$ cat src/rtl/pong_input_conditioner_if.sv
// Player-input bundle between the raw button/ball-position sources and the input conditioner.
// The master side drives the raw buttons and AI inputs; the slave side returns conditioned controls.
interface pong_input_conditioner_if;
  logic       btn_up_p1_n;
  logic       btn_down_p1_n;
  logic       btn_up_p2_n;
  logic       btn_down_p2_n;
  logic [9:0] sq_ypos;
  logic [9:0] pdl2_ypos;
  logic       sq_shown;
  logic       ai_enable;
  logic       up_p1;
  logic       down_p1;
  logic       up_p2;
  logic       down_p2;
  logic       any_press;

  modport master (
    output btn_up_p1_n, btn_down_p1_n, btn_up_p2_n, btn_down_p2_n,
    output sq_ypos, pdl2_ypos, sq_shown, ai_enable,
    input  up_p1, down_p1, up_p2, down_p2, any_press
  );

  modport slave (
    input  btn_up_p1_n, btn_down_p1_n, btn_up_p2_n, btn_down_p2_n,
    input  sq_ypos, pdl2_ypos, sq_shown, ai_enable,
    output up_p1, down_p1, up_p2, down_p2, any_press
  );
endinterface

$ cat src/rtl/pong_input_conditioner.sv
// Synchronises and debounces four raw player buttons, cancels opposing presses, pulses any_press.
// Define AI_P2_EN to build the ball-tracking driver that can replace player 2's buttons.
module pong_input_conditioner #(
  parameter int unsigned CLK_HZ          = 25_175_000,
  parameter int unsigned DEBOUNCE_MS     = 10,
  parameter int unsigned PDL_HEIGHT      = 96,
  parameter int unsigned SQ_WIDTH        = 16,
  parameter int unsigned AI_DEADBAND     = 8,
  parameter int unsigned AI_REACT_CYCLES = 1_000_000
) (
  input  logic                     clk_0,
  input  logic                     rst,
  pong_input_conditioner_if.slave  bus
);

  localparam int unsigned N    = CLK_HZ / 1000 * DEBOUNCE_MS;
  localparam int unsigned CntW = $clog2(N + 1);

  // Channel order: 0 up_p1, 1 down_p1, 2 up_p2, 3 down_p2.
  logic [3:0]      raw;
  logic [3:0]      s1_q, s2_q;
  logic [3:0]      db_q, db_d;
  logic [3:0]      db_dly_q;
  logic [CntW-1:0] cnt_q [4];
  logic [CntW-1:0] cnt_d [4];
  logic            any_press_q, any_press_d;
  logic            p1_up, p1_dn, p2_up, p2_dn;

  assign raw = ~{bus.btn_down_p2_n, bus.btn_up_p2_n, bus.btn_down_p1_n, bus.btn_up_p1_n};

  always_ff @(posedge clk_0 or negedge rst) begin
    if (!rst) begin
      s1_q        <= '0;
      s2_q        <= '0;
      db_q        <= '0;
      db_dly_q    <= '0;
      any_press_q <= 1'b0;
      for (int i = 0; i < 4; i++) cnt_q[i] <= '0;
    end else begin
      s1_q        <= raw;
      s2_q        <= s1_q;
      db_q        <= db_d;
      db_dly_q    <= db_q;
      any_press_q <= any_press_d;
      for (int i = 0; i < 4; i++) cnt_q[i] <= cnt_d[i];
    end
  end

  // A channel flips only after N consecutive samples disagreeing with its debounced level.
  always_comb begin
    db_d = db_q;
    for (int i = 0; i < 4; i++) begin
      cnt_d[i] = '0;
      if (s2_q[i] != db_q[i]) begin
        if (cnt_q[i] == CntW'(N - 1)) begin
          db_d[i] = s2_q[i];
        end else begin
          cnt_d[i] = cnt_q[i] + CntW'(1);
        end
      end
    end
  end

  // Pre-cancel rise detect: one pulse even when several channels rise together.
  assign any_press_d = |(db_q & ~db_dly_q);

  assign p1_up = db_q[0] & ~db_q[1];
  assign p1_dn = db_q[1] & ~db_q[0];
  assign p2_up = db_q[2] & ~db_q[3];
  assign p2_dn = db_q[3] & ~db_q[2];

  assign bus.up_p1     = p1_up;
  assign bus.down_p1   = p1_dn;
  assign bus.any_press = any_press_q;

`ifdef AI_P2_EN
  localparam int unsigned AiW = (AI_REACT_CYCLES > 1) ? $clog2(AI_REACT_CYCLES) : 1;

  logic [AiW-1:0] ai_cnt_q, ai_cnt_d;
  logic           ai_en_q;
  logic           ai_up_q, ai_up_d;
  logic           ai_dn_q, ai_dn_d;
  logic [10:0]    bc, pc;
  logic           want_up, want_dn;

  assign bc      = 11'(bus.sq_ypos) + 11'(SQ_WIDTH / 2);
  assign pc      = 11'(bus.pdl2_ypos) + 11'(PDL_HEIGHT / 2);
  assign want_up = bus.sq_shown && ((bc + 11'(AI_DEADBAND)) < pc);
  assign want_dn = bus.sq_shown && (bc > (pc + 11'(AI_DEADBAND)));

  always_ff @(posedge clk_0 or negedge rst) begin
    if (!rst) begin
      ai_cnt_q <= '0;
      ai_en_q  <= 1'b0;
      ai_up_q  <= 1'b0;
      ai_dn_q  <= 1'b0;
    end else begin
      ai_cnt_q <= ai_cnt_d;
      ai_en_q  <= bus.ai_enable;
      ai_up_q  <= ai_up_d;
      ai_dn_q  <= ai_dn_d;
    end
  end

  // While disabled the tracker is held cleared, so enabling starts a fresh period with no command.
  always_comb begin
    ai_cnt_d = ai_cnt_q;
    ai_up_d  = ai_up_q;
    ai_dn_d  = ai_dn_q;
    if (!bus.ai_enable) begin
      ai_cnt_d = '0;
      ai_up_d  = 1'b0;
      ai_dn_d  = 1'b0;
    end else if (ai_cnt_q == AiW'(AI_REACT_CYCLES - 1)) begin
      ai_cnt_d = '0;
      ai_up_d  = want_up;
      ai_dn_d  = want_dn;
    end else begin
      ai_cnt_d = ai_cnt_q + AiW'(1);
    end
  end

  assign bus.up_p2   = ai_en_q ? ai_up_q : p2_up;
  assign bus.down_p2 = ai_en_q ? ai_dn_q : p2_dn;
`else
  logic unused_ai;
  assign unused_ai   = ^{bus.sq_ypos, bus.pdl2_ypos, bus.sq_shown, bus.ai_enable};
  assign bus.up_p2   = p2_up;
  assign bus.down_p2 = p2_dn;
`endif

endmodule
$ cat src/flat_wrapper.sv
// flat-port wrapper written by rule: the top's interface ports become plain ports
module pong_input_conditioner_flat 
#(
  parameter int unsigned CLK_HZ          = 25_175_000,
  parameter int unsigned DEBOUNCE_MS     = 10,
  parameter int unsigned PDL_HEIGHT      = 96,
  parameter int unsigned SQ_WIDTH        = 16,
  parameter int unsigned AI_DEADBAND     = 8,
  parameter int unsigned AI_REACT_CYCLES = 1_000_000
)
  (clk_0, rst, bus_btn_up_p1_n, bus_btn_down_p1_n, bus_btn_up_p2_n, bus_btn_down_p2_n, bus_sq_ypos, bus_pdl2_ypos, bus_sq_shown, bus_ai_enable, bus_up_p1, bus_down_p1, bus_up_p2, bus_down_p2, bus_any_press);
  pong_input_conditioner_if bus_i ();
  input  logic clk_0;
  input  logic rst;
  input wire logic [$bits(bus_i.btn_up_p1_n)-1:0] bus_btn_up_p1_n;
  input wire logic [$bits(bus_i.btn_down_p1_n)-1:0] bus_btn_down_p1_n;
  input wire logic [$bits(bus_i.btn_up_p2_n)-1:0] bus_btn_up_p2_n;
  input wire logic [$bits(bus_i.btn_down_p2_n)-1:0] bus_btn_down_p2_n;
  input wire logic [$bits(bus_i.sq_ypos)-1:0] bus_sq_ypos;
  input wire logic [$bits(bus_i.pdl2_ypos)-1:0] bus_pdl2_ypos;
  input wire logic [$bits(bus_i.sq_shown)-1:0] bus_sq_shown;
  input wire logic [$bits(bus_i.ai_enable)-1:0] bus_ai_enable;
  output wire logic [$bits(bus_i.up_p1)-1:0] bus_up_p1;
  output wire logic [$bits(bus_i.down_p1)-1:0] bus_down_p1;
  output wire logic [$bits(bus_i.up_p2)-1:0] bus_up_p2;
  output wire logic [$bits(bus_i.down_p2)-1:0] bus_down_p2;
  output wire logic [$bits(bus_i.any_press)-1:0] bus_any_press;
  assign bus_i.btn_up_p1_n = bus_btn_up_p1_n;
  assign bus_i.btn_down_p1_n = bus_btn_down_p1_n;
  assign bus_i.btn_up_p2_n = bus_btn_up_p2_n;
  assign bus_i.btn_down_p2_n = bus_btn_down_p2_n;
  assign bus_i.sq_ypos = bus_sq_ypos;
  assign bus_i.pdl2_ypos = bus_pdl2_ypos;
  assign bus_i.sq_shown = bus_sq_shown;
  assign bus_i.ai_enable = bus_ai_enable;
  assign bus_up_p1 = bus_i.up_p1;
  assign bus_down_p1 = bus_i.down_p1;
  assign bus_up_p2 = bus_i.up_p2;
  assign bus_down_p2 = bus_i.down_p2;
  assign bus_any_press = bus_i.any_press;
  pong_input_conditioner #(.CLK_HZ(CLK_HZ), .DEBOUNCE_MS(DEBOUNCE_MS), .PDL_HEIGHT(PDL_HEIGHT), .SQ_WIDTH(SQ_WIDTH), .AI_DEADBAND(AI_DEADBAND), .AI_REACT_CYCLES(AI_REACT_CYCLES)) u_core (.clk_0(clk_0), .rst(rst), .bus(bus_i));
endmodule
$ cat config.mk
export PLATFORM = asap7
export DESIGN_NAME = pong_input_conditioner_flat
export DESIGN_NICKNAME = d
export VERILOG_FILES = /design/src/rtl/pong_input_conditioner_if.sv /design/src/rtl/pong_input_conditioner.sv /design/src/flat_wrapper.sv
export SDC_FILE = /design/constraint.sdc
export NUM_CORES = 1
export LEC_CHECK = 0
export BUFFER_PORTS_ARGS = -buffer_cell BUFx2_ASAP7_75t_R
export CAP_MARGIN = 20
export CORE_ASPECT_RATIO = 1.4
export CORE_UTILIZATION = 35
export CORNER = BC
export DETAILED_ROUTE_END_ITERATION = 12
export GPL_TIMING_DRIVEN = 0
export HOLD_SLACK_MARGIN = 6.0
export PLACE_DENSITY_LB_ADDON = 0.15
export SLEW_MARGIN = 0
export SYNTH_ARGS = -nofsm -noshare
export SYNTH_HDL_FRONTEND = slang
export SYNTH_SLANG_ARGS = --single-unit
$ cat constraint.sdc
# times in ps, capacitances in fF
create_clock -name clk_0 -period 350 [get_ports clk_0]
set_clock_uncertainty 20 [all_clocks]
set_input_delay 35 -clock clk_0 [delete_from_list [all_inputs] [get_ports clk_0]]
set_output_delay 35 -clock clk_0 [all_outputs]
set_load 5 [all_outputs]
# Yosys cells after proc, flatten, opt, wreduce, memory -nomap -nowiden
# Index checks and enable logic that the tools add are counted.
[word_totals] elab_cells=48 ff_bits=89 in_bits=28
[classes] bitwise=11 n_addsub=4 n_mux=8 n_reduce_logical=5 eq_ne=8
[ops] op="$mux 18" n=8
[ops] op="$add 18x1->18 const B" n=4
[ops] op="$eq 18x18->1 const B" n=4
[ops] op="$not 4->4" n=2
[ops] op="$reduce_and 2->1" n=4
[ops] op="$and 1x1->1" n=4
[ops] op="$and 4x4->4" n=1
[ops] op="$ne 1x1->1" n=4
[ops] op="$not 1->1" n=4
[ops] op="$reduce_or 4->1" n=1

# Longest topological paths before layout
# Gate-level depths: netlist (run 1).
[logic_depth] ltp_word=3 ltp_mapped=6 ltp_nobuf=5

# Worst setup path after synthesis (run 1)
# OpenSTA, ideal clock, no wires.
[synth_timing] path_kind="reg2reg" from="register u_core.cnt_q[18] (netlist name)" to="register u_core.cnt_q[34] (netlist name)" path_buffers=0 t_required_ps=315.4 setup_ps=14.6 stages_incl_launch_ff=6 period_less_slack_ps=260.0 slack_ps=90.0 arrival_ps=225.3 cell_sequence="DFFASRHQNx1 > OR5x2 > OR5x1 > OR4x2 > XOR2x2 > AND2x2"
[synth_rtl] element="start: declaration" line_no="pong_input_conditioner.sv:24" rtl="logic [CntW-1:0] cnt_q [4];"

==> results of run 1 <==
## power breakdown
part	total (mW)	internal (mW)	switching [mW]
sequential	0.235	0.227	0.00809
clock	0.236	0.103	0.133
combinational	0.0473	0.0193	0.0280
total	0.519	0.350	0.169
## logic make-up (layout without fill, tap and decap cells)
family / after synthesis / in the layout
and+or+nand+nor: 212 / 212
DFF: 89 / 89
xor gates and xnor gates: 18 / 18
AOI/OAI and AO/OA: 19 / 19
buffers and inverters: 28 / 76
other: 1 / 89
## metal layers
layer  GRT usage  vias to the layer above  part of all wire
M7             0                        -                 0
M6             0                        0                 0
M5        0.0183                        0             0.021
M4        0.0128                       18             0.047
M3         0.120                      114              0.55
M2         0.115                     2162              0.38
M1             -                     1445                 -
## worst max-delay path by stage
| stage | end | start | cells past startpoint | slack [ps] |
|---|---|---|---|---|
| final | u_core.cnt_q[34]$_DFF_PN0_ | u_core.cnt_q[18]$_DFF_PN0_ | 5 | 76 |
| after global routing | u_core.cnt_q[34]$_DFF_PN0_ | u_core.cnt_q[18]$_DFF_PN0_ | 5 | 70 |
| after CTS | u_core.cnt_q[34]$_DFF_PN0_ | u_core.cnt_q[18]$_DFF_PN0_ | 5 | 74 |
| after detailed placement | u_core.cnt_q[34]$_DFF_PN0_ | u_core.cnt_q[18]$_DFF_PN0_ | 5 | 78 |
| after global placement | u_core.cnt_q[34]$_DFF_PN0_ | u_core.cnt_q[18]$_DFF_PN0_ | 5 | 78 |
| after floorplan | u_core.cnt_q[34]$_DFF_PN0_ | u_core.cnt_q[18]$_DFF_PN0_ | 5 | 90 |
## placed cells by master, fill, tap and decap left out, types with 12 or more instances in the layout
cell / count
AND2x2: 19
AND3x1: 61
BUFx2: 33
DFFASRHQNx1: 89
INVx1: 26
NAND2x1: 51
OAI21x1: 12
OR2x2: 18
OR3x1: 21
OR4x1: 18
OR5x1: 14
TIEHIx1: 89
XOR2x2: 18
## final cells by class
class | count | area [sq um] | share of cell area
inverters | 26 | 1.14 | 0.0159
clock buffers | 12 | 1.40 | 0.0196
clock inverters | 4 | 0.306 | 0.00429
repair buffers | 32 | 2.83 | 0.0396
flip-flops and latches | 89 | 33.7 | 0.473
tie cells | 89 | 3.89 | 0.0546
multi-input cells | 249 | 24.6 | 0.345
plain buffers | 2 | 0.146 | 0.00204
well taps | 112 | 3.27 | 0.0458
## flip-flops by register name, summed over array words and instances (netlist names)
name                  count
u_core.cnt_q             72
u_core.s2_q               4
u_core.s1_q               4
u_core.db_dly_q           4
u_core.bus.any_press      1
u_core.db_q               4
## stage by stage
step | worst slack, ps | util | hold slack [ps]
6_report | 76.5 | 0.431 | 9.55
2_1_floorplan | 90.0 | - | -1.90
3_3_place_gp | 78.5 | 0.408 | 11.0
5_1_grt | 69.6 | 0.431 | 11.2
4_1_cts | 74.1 | 0.431 | 9.59
3_5_place_dp | 78.0 | 0.411 | 11.3
## critical path: stages, from the launching register on
cell and delay [ps]:
DFFASRHQNx1 59, OR5x2 51, OR5x1 49, OR4x2 40, XOR2x2 27, AND2x2 14
## what timing repair did
| action | CTS | global route |
|---|---|---|
| setup buffers | 0 | 0 |
| endpoints found under the hold margin | 28 | 0 |
| hold buffers | 20 | 0 |
==> reports/summary.txt, run 1 <==
Cell Rows - 56
Die height - 17.5 microns
Design Area, Final - 71.4 sq um
Relative slew margins - 0.735
Setup slack, reg-to-reg - 76 ps
Largest family of logic cells by synthesized area - simple AND/OR/NAND/NOR gates
Synth cell types - 22
Yosys top cell by area - DFFASRHQNx1
Complex-gate fraction of the synthesized area - 0.0369
TritonCTS clock tree - built
Startpoint Class - flip-flop
Fill count - 836
WP data required - 365 ps
Leakage - 30.7 nW
Period minus WS final - 274 ps
HP Class - reg -> reg
Syn Area/Cell - 0.163 sq um
Critical Path Sink Type - flip-flop
First-pass DRT Iterations - 4
Starting Density - 0.360
Top-count cell post-synth - DFFASRHQNx1
First-pass GRT wire length - 1640 microns
Simple-gate share of the synthesized area - 0.327
TritonCTS Sinks - 89
Status - finished, final reports clean
Measured slew at the worst slew-check pin - 84.9 ps
Placed Cells - 579
Cts bufs inserted - 9
Slew Limit Fails - 0
CTS H-tree depth - 3
Gpl congestion - 0.489
Vias post-DR - 3,739
# IOs - 33
R2R depth - 5
Clock latency on the worst-skew pair - 49 ps
Yosys warning count - 1
Final Total Pwr - 0.519 mW
Synth top cells by count - DFFASRHQNx1, AND3x1, NAND2x1
DRC - 0
Clock Pin Slew Worst Setup and Hold Paths - 20 ps
Hold Crit Depth - 1
Ant diodes - 0
PortBufs - 10
Drt initial violations - 75
Xor and xnor area share after synthesis - 0.0484
Grt total ovfl - 0
Post-synth top flop - DFFASRHQNx1
Post-Layout Cell Count - 615
Wl on M2 - 369 microns
Pin count of the biggest net entering global routing - 37
Worst EP arrival - 289 ps
Vias in the first global route - 3,636
Max Cap Viol - 0
Cell Pwr Density - 7270 nW/um^2
CTS root buffer - BUFx4
Peak VDD IR - 0.00303 V
Resize count post-CTS - 0
Asr flop ratio synth - 1.00
R2R Path Start - u_core.cnt_q[18]$_DFF_PN0_
Post-synthesis register bit count - 89
Placeable core area - 166 sq um
Yosys top cell area share - 0.565
Dpl cell area - 68.2 sq um
Final WL - 963 microns
Vias/cell - 6.08
Adder-cell share of the synthesized area - 0
Hold Vio Cnt, Final - 0
Hold path startpoint - u_core.s1_q[1]$_DFF_PN0_
Critical path class - reg -> reg
M3 WL post-DR - 527 microns
Top cells by area, synth - DFFASRHQNx1, AND3x1, NAND2x1
R2R Path End - u_core.cnt_q[34]$_DFF_PN0_
Layout area overhead - 19.5%
Share of cells above drive strength 1 - 0.237
Clk buf depth - 2
Setup_tns - 0 ps
Final net count - 526
Die span in x - 13.0 microns
Final Cycle Share - 0.781
CP max FO - 6
Die Footprint - 228 sq um
Dpl hpwl - 664 microns
Sequential area share after synthesis - 0.565
Antenna viol nets, final - 0
Final Setup Violations - 0
F_max - 3660 MHz
Hold Path End - u_core.s2_q[1]$_DFF_PN0_
Overall routing resource usage - 0.0547
WL per Instance - 1.57 microns
RSZ-0062 raised after global routing - no
Cell Area, Synth - 59.7 sq um
DR WL M4 - 45 microns
Cell count after synthesis - 367
Power figures use the tool's default switching activity.
==> inputs of run 2 (changes only) <==
==> constraint.sdc (replaced) <==
# times in ps, capacitances in fF
create_clock -name clk_0 -period 285 [get_ports clk_0]
set_clock_uncertainty 20 [all_clocks]
set_input_delay 28.5 -clock clk_0 [delete_from_list [all_inputs] [get_ports clk_0]]
set_output_delay 28.5 -clock clk_0 [all_outputs]
set_load 5 [all_outputs]
==> run 2 against run 1 <==
Net effect: maximum frequency down 0.11%; die area is the same; cell area rose by 0.41%; combinational power rose by 25%; register-to-register slack got worse by 65 ps; power grew 23%; setup slack got worse by 65 ps; first-iteration DRC count rose by 8.0%; utilization up 0.18 points; routed wire length is 0.52% higher; critical path depth did not move.
==> reports/summary.txt, run 2 (synthesis results as in run 1) <==
Hold Vio Cnt, Final - 0 (unchanged)
M3 WL post-DR - 532 microns (+0.95%)
Period minus WS final - 274 ps (+0.293 ps)
WP data required - 300 ps (-65 ps)
Status - finished, final reports clean
Share of cells above drive strength 1 - 0.243 (+0.00602)
CP startpoint - u_core.cnt_q[18]$_DFF_PN0_
DRC - 0 (unchanged)
Critical path cell sequence - OR5x2 -> OR5x1 -> OR4x2 -> XOR2x2 -> AND2x2
F_max - 3650 MHz (-0.11%)
Critical path class - reg -> reg
Cell Rows - 56 (unchanged)
TritonCTS clock tree - built
Post-Layout Cell Count - 619 (+0.65%)
Critical-path top delay cell - DFFASRHQNx1
TritonCTS Sinks - 89 (unchanged)
PortBufs - 10 (unchanged)
CTS root buffer - BUFx4
Most frequent cells in the layout - DFFASRHQNx1, TIEHIx1, AND3x1, NAND2x1, BUFx2
Clock latency on the worst-skew pair - 49 ps (about the same)
Placed Cells - 579 (unchanged)
WL per Instance - 1.56 microns (-0.13%)
Final Cycle Share - 0.961 (+0.179)
Vias/cell - 6.09 (+0.15%)
CTS H-tree depth - 3 (unchanged)
Gpl congestion - 0.489 (unchanged)
Cell Pwr Density - 8910 nW/um^2 (+23%)
Top reg by flops - u_core.cnt_q
Die Footprint - 228 sq um (unchanged)
Critical Path End - u_core.cnt_q[34]$_DFF_PN0_
Layout area overhead - 20.0%
Post-CTS Setup Bufs - 0 (unchanged)
Vias in the first global route - 3,658 (+0.61%)
Die span in x - 13.0 microns (unchanged)
R2R Path End - u_core.cnt_q[34]$_DFF_PN0_
R2R depth - 5 (unchanged)
Grt total ovfl - 0 (unchanged)
Final Setup Violations - 0 (unchanged)
R2R Path Start - u_core.cnt_q[18]$_DFF_PN0_
Wl on M2 - 370 microns (+0.27%)
Vias post-DR - 3,769 (+0.80%)
Overall routing resource usage - 0.0549 (+0.000217)
Ant diodes - 0 (unchanged)
Slowest stage delay, CP - 59 ps (about the same)
HP Class - in -> async
Cts hold-fix bufs - 24 (+20%)
Dpl hpwl - 664 microns (unchanged)
Max FFs per register - 72 (unchanged)
Antenna viol nets, final - 0 (unchanged)
Die height - 17.5 microns (unchanged)
Cts bufs inserted - 9 (unchanged)
Measured slew at the worst slew-check pin - 84.6 ps (-0.267 ps)
WP buf/inv - 0 (unchanged)
Leakage - 30.8 nW (+0.57%)
Clock Pin Slew Worst Setup and Hold Paths - 21 ps (+2 ps)
First-pass DRT Iterations - 4 (unchanged)
CP max FO - 6 (unchanged)
Placeable core area - 166 sq um (unchanged)
Worst EP arrival - 289 ps (about the same)
First-pass GRT wire length - 1640 microns (+0.37%)
Setup_tns - 0 ps (unchanged)
Starting Density - 0.360 (unchanged)
Relative slew margins - 0.736 (+0.000835)
# IOs - 33 (unchanged)
Setup slack, reg-to-reg - 11 ps (-65 ps)
Final net count - 530 (+0.76%)
Pin count of the biggest net entering global routing - 37 (unchanged)
Startpoint Class - flip-flop
Max Cap Viol - 0 (unchanged)
CP top delay family - simple AND/OR/NAND/NOR gates
RSZ-0062 raised after global routing - no
Slew Limit Fails - 0 (unchanged)
Clk buf depth - 2 (unchanged)
Final WL - 968 microns (+0.52%)
Resize count post-CTS - 0 (unchanged)
Drt initial violations - 81 (+8.0%)
CP Depth - 5 (unchanged)
Peak VDD IR - 0.00349 V (+15%)
Fill count - 840 (+0.48%)
DR WL M4 - 45 microns (unchanged)
Util after Layout - 0.432 (+0.00176)
Critical Path Sink Type - flip-flop
run 2: cell types whose count changed in the layout (fill, tap and decap cells not counted):
cell | before | now
BUFx2 | 33 | 37
run 2: per-stage QoR:
| stage | hold slack, ps | power [mW] | worst slack [ps] | instance area [sq um] |
|---|---|---|---|---|
| after floorplan | -8.40 | 0.332 | 25.0 | 63.6 |
| after global placement | 11.0 | 0.346 | 13.5 | 67.5 |
| after detailed placement | 11.3 | 0.350 | 13.0 | 68.2 |
| after CTS | 6.71 | 0.646 | 9.14 | 71.6 |
| after global routing | 6.71 | 0.661 | 4.64 | 71.6 |
| final | 7.72 | 0.639 | 11.2 | 71.6 |
run 2: how the worst min path moves through the flow:
stage               cells past startpoint                              to  slack, ps
floorplan                               0  u_core.bus.any_press$_DFF_PN0_         -8
finish                                  5      u_core.cnt_q[70]$_DFF_PN0_          8
detailed placement                      1        u_core.s2_q[0]$_DFF_PN0_         11
CTS                                     5      u_core.cnt_q[45]$_DFF_PN0_          7
global route                            5      u_core.cnt_q[45]$_DFF_PN0_          7
global placement                        1        u_core.s2_q[0]$_DFF_PN0_         11
run 2: final cells by class:
cell class	count	area (sq um)	share of cell area
clock buffers	12	1.40	0.0195
tie cells	89	3.89	0.0543
plain buffers	2	0.146	0.00204
multi-input cells	249	24.6	0.344
clock inverters	4	0.306	0.00427
repair buffers	36	3.12	0.0435
flip-flops and latches	89	33.7	0.471
inverters	26	1.14	0.0159
well taps	112	3.27	0.0456
run 2: layer usage:
layer	vias to the layer above	part of all wire	global-route usage
M7	-	0	0
M6	0	0	0
M5	0	0.021	0.0183
M4	18	0.046	0.0126
M3	124	0.55	0.121
M2	2174	0.38	0.115
M1	1453	-	-
run 2: worst reg2reg max path: cells and delay by family, from the launching register on:
kind	cells	stage delay, ps
flops	1	59
simple gates	4	156
xor+xnor	1	27
run 2: power breakdown:
part	internal [mW]	leakage [nW]	switching, mW	total (mW)
clock network	0.127	1.32	0.163	0.290
registers	0.279	9.09	0.00993	0.289
logic	0.0246	20.4	0.0346	0.0592
total	0.431	30.8	0.208	0.639
==> inputs of run 3 (changes only) <==
--- a/config.mk
+++ b/config.mk
@@ -11,7 +11,6 @@
 export CORE_UTILIZATION = 35
 export CORNER = BC
 export DETAILED_ROUTE_END_ITERATION = 12
-export GPL_TIMING_DRIVEN = 0
 export HOLD_SLACK_MARGIN = 6.0
 export PLACE_DENSITY_LB_ADDON = 0.15
 export SLEW_MARGIN = 0
==> run 3 against run 2 <==
Net effect: combinational power is 11% higher; utilization is 0.18 points higher; via count is 0.21% higher; setup slack better by 18 ps; critical path type unchanged; cell area is 0.41% higher; routed wire length is 1.9% higher; largest power group is now registers.
==> reports/summary.txt, run 3 (synthesis results as in run 1) <==
Cell Rows - 56 (unchanged)
WP data required - 300 ps (about the same)
Relative slew margins - 0.632 (-0.104)
Design Area, Final - 71.9 sq um (+0.41%)
Max FFs per register - 72 (unchanged)
Setup_tns - 0 ps (unchanged)
R2R Path End - u_core.cnt_q[34]$_DFF_PN0_
Drt initial violations - 63 (-22%)
Clock Pin Slew Worst Setup and Hold Paths - 21 ps (about the same)
First-pass GRT wire length - 1670 microns (+1.9%)
Flop pwr share - 0.453 (about the same)
Slew Limit Fails - 0 (unchanged)
Share of cells above drive strength 1 - 0.254 (+0.0118)
WL per Instance - 1.57 microns (+0.56%)
Clk buf depth - 2 (unchanged)
F_max - 3900 MHz (+6.9%)
Critical path class - reg -> reg
Switching power of the nets - 0.208 mW (-0.13%)
Wl on M2 - 393 microns (+6.2%)
PortBufs - 10 (unchanged)
Hold path startpoint - u_core.s1_q[0]$_DFF_PN0_
CTS H-tree depth - 3 (unchanged)
Switching power share of the total - 0.330 (+0.00438)
Setup slack, reg-to-reg - 29 ps (+18 ps)
Startpoint Class - flip-flop
M3 WL post-DR - 543 microns (+2.1%)
DR WL M4 - 30 microns (-33%)
Ant diodes - 0 (unchanged)
Top reg by flops - u_core.cnt_q
Final Cycle Share - 0.899 (-0.0622)
Final net count - 538 (+1.5%)
Worst EP arrival - 271 ps (-19 ps)
Layout area overhead - 20.5%
Grt total ovfl - 0 (unchanged)
DRC - 0 (unchanged)
Cell Int Power - 0.422 mW (-2.1%)
Hold Vio Cnt, Final - 0 (unchanged)
Cell Pwr Density - 8750 nW/um^2 (-1.9%)
Clock latency on the worst-skew pair - 49 ps (about the same)
TritonCTS Sinks - 89 (unchanged)
Max Cap Viol - 0 (unchanged)
TritonCTS clock tree - built
# IOs - 33 (unchanged)
Peak VDD IR - 0.00314 V (-9.9%)
Vias post-DR - 3,777 (+0.21%)
Die height - 17.5 microns (unchanged)
Clock power share - 0.443 (-0.012)
Post-CTS Setup Bufs - 0 (unchanged)
Die Footprint - 228 sq um (unchanged)
Vias/cell - 6.02 (-1.1%)
Starting Density - 0.360 (unchanged)
Final Total Pwr - 0.629 mW (-1.5%)
Pin count of the biggest net entering global routing - 37 (unchanged)
Leakage - 31.4 nW (+1.7%)
Hold Path End - u_core.s2_q[0]$_DFF_PN0_
Critical Path Sink Type - flip-flop
Gpl congestion - 0.496 (+1.4%)
Final WL - 986 microns (+1.9%)
Reg area - 33.7 sq um (unchanged)
Measured slew at the worst slew-check pin - 118 ps (+33.2 ps)
Fill count - 883 (+5.1%)
Dpl cell area - 68.6 sq um (+0.56%)
Period minus WS final - 256 ps (-17.7 ps)
Hold Slack - 8.21 ps (+0.487 ps)
Worst slack, placed - 32.1 ps (+19.1 ps)
First-pass DRT Iterations - 4 (unchanged)
Overall routing resource usage - 0.0564 (+0.00149)
Die span in x - 13.0 microns (unchanged)
Comb pwr share - 0.104 (+0.011)
Vias in the first global route - 3,702 (+1.2%)
Cts bufs inserted - 9 (unchanged)
R2R depth - 5 (unchanged)
Final Setup Violations - 0 (unchanged)
Multi-input gate area - 24.6 sq um (unchanged)
Hold Crit Depth - 1
Antenna viol nets, final - 0 (unchanged)
Max Used Layer - M5
Placeable core area - 166 sq um (unchanged)
RSZ-0062 raised after global routing - no
Final worst setup slack - 28.9 ps (+17.7 ps)
Most frequent cells in the layout - DFFASRHQNx1, TIEHIx1, AND3x1, NAND2x1, BUFx2
HP Class - reg -> reg
R2R Path Start - u_core.cnt_q[20]$_DFF_PN0_
CP max FO - 6 (unchanged)
Status - finished, final reports clean
CTS root buffer - BUFx4
Dpl hpwl - 681 microns (+2.6%)
==> run 3: layout make-up <==
cell class / count / area share
well taps: 112 / 0.0454
multi-input cells: 249 / 0.343
repair buffers: 46 / 0.0507
tie cells: 89 / 0.0541
inverters: 26 / 0.0158
clock buffers: 12 / 0.0180
clock inverters: 4 / 0.00446
flip-flops and latches: 89 / 0.469
==> run 3: worst max path at each step <==
stage	from	to	slack, ps	cells after the start
after floorplan	u_core.cnt_q[18]$_DFF_PN0_	u_core.cnt_q[34]$_DFF_PN0_	25	5
after global routing	u_core.cnt_q[20]$_DFF_PN0_	u_core.cnt_q[34]$_DFF_PN0_	23	5
final	u_core.cnt_q[20]$_DFF_PN0_	u_core.cnt_q[34]$_DFF_PN0_	29	5
after detailed placement	u_core.cnt_q[20]$_DFF_PN0_	u_core.cnt_q[34]$_DFF_PN0_	32	5
after global placement	u_core.cnt_q[20]$_DFF_PN0_	u_core.cnt_q[34]$_DFF_PN0_	34	5
after CTS	u_core.cnt_q[20]$_DFF_PN0_	u_core.cnt_q[34]$_DFF_PN0_	28	5
==> run 3: what timing repair did <==
item | 4_1_cts | 5_1_grt
hold buffers | 23 | 1
gates resized for setup | 0 | 0
endpoints found under the hold margin | 40 | 1
==> run 3: stage by stage <==
stage	cells	util
after floorplan	455	-
after global placement	587	0.414
after detailed placement	587	0.414
after CTS	626	0.434
after global routing	627	0.434
final	627	0.434
==> run 3: critical path, stage by stage, from the launching register on <==
cell         delay (ps)
DFFASRHQNx1          53
OR5x2                41
OR5x1                47
OR4x2                40
XOR2x2               26
AND2x2               14
==> run 3: layer usage <==
metal | vias to the layer above | track usage
M5 | 0 | 0.0160
M2 | 2201 | 0.122
M4 | 18 | 0.0135
M7 | - | 0
M1 | 1469 | -
M3 | 89 | 0.123
M6 | 0 | 0
==> run 3: power groups by stage <==
stage | clock (mW) | combinational (mW) | sequential (mW)
after global placement | 0 | 0.0581 | 0.294
after detailed placement | 0 | 0.0584 | 0.294
final | 0.279 | 0.0655 | 0.285
after CTS | 0.286 | 0.0654 | 0.285
after global routing | 0.300 | 0.0696 | 0.285
after floorplan | 0 | 0.0350 | 0.297
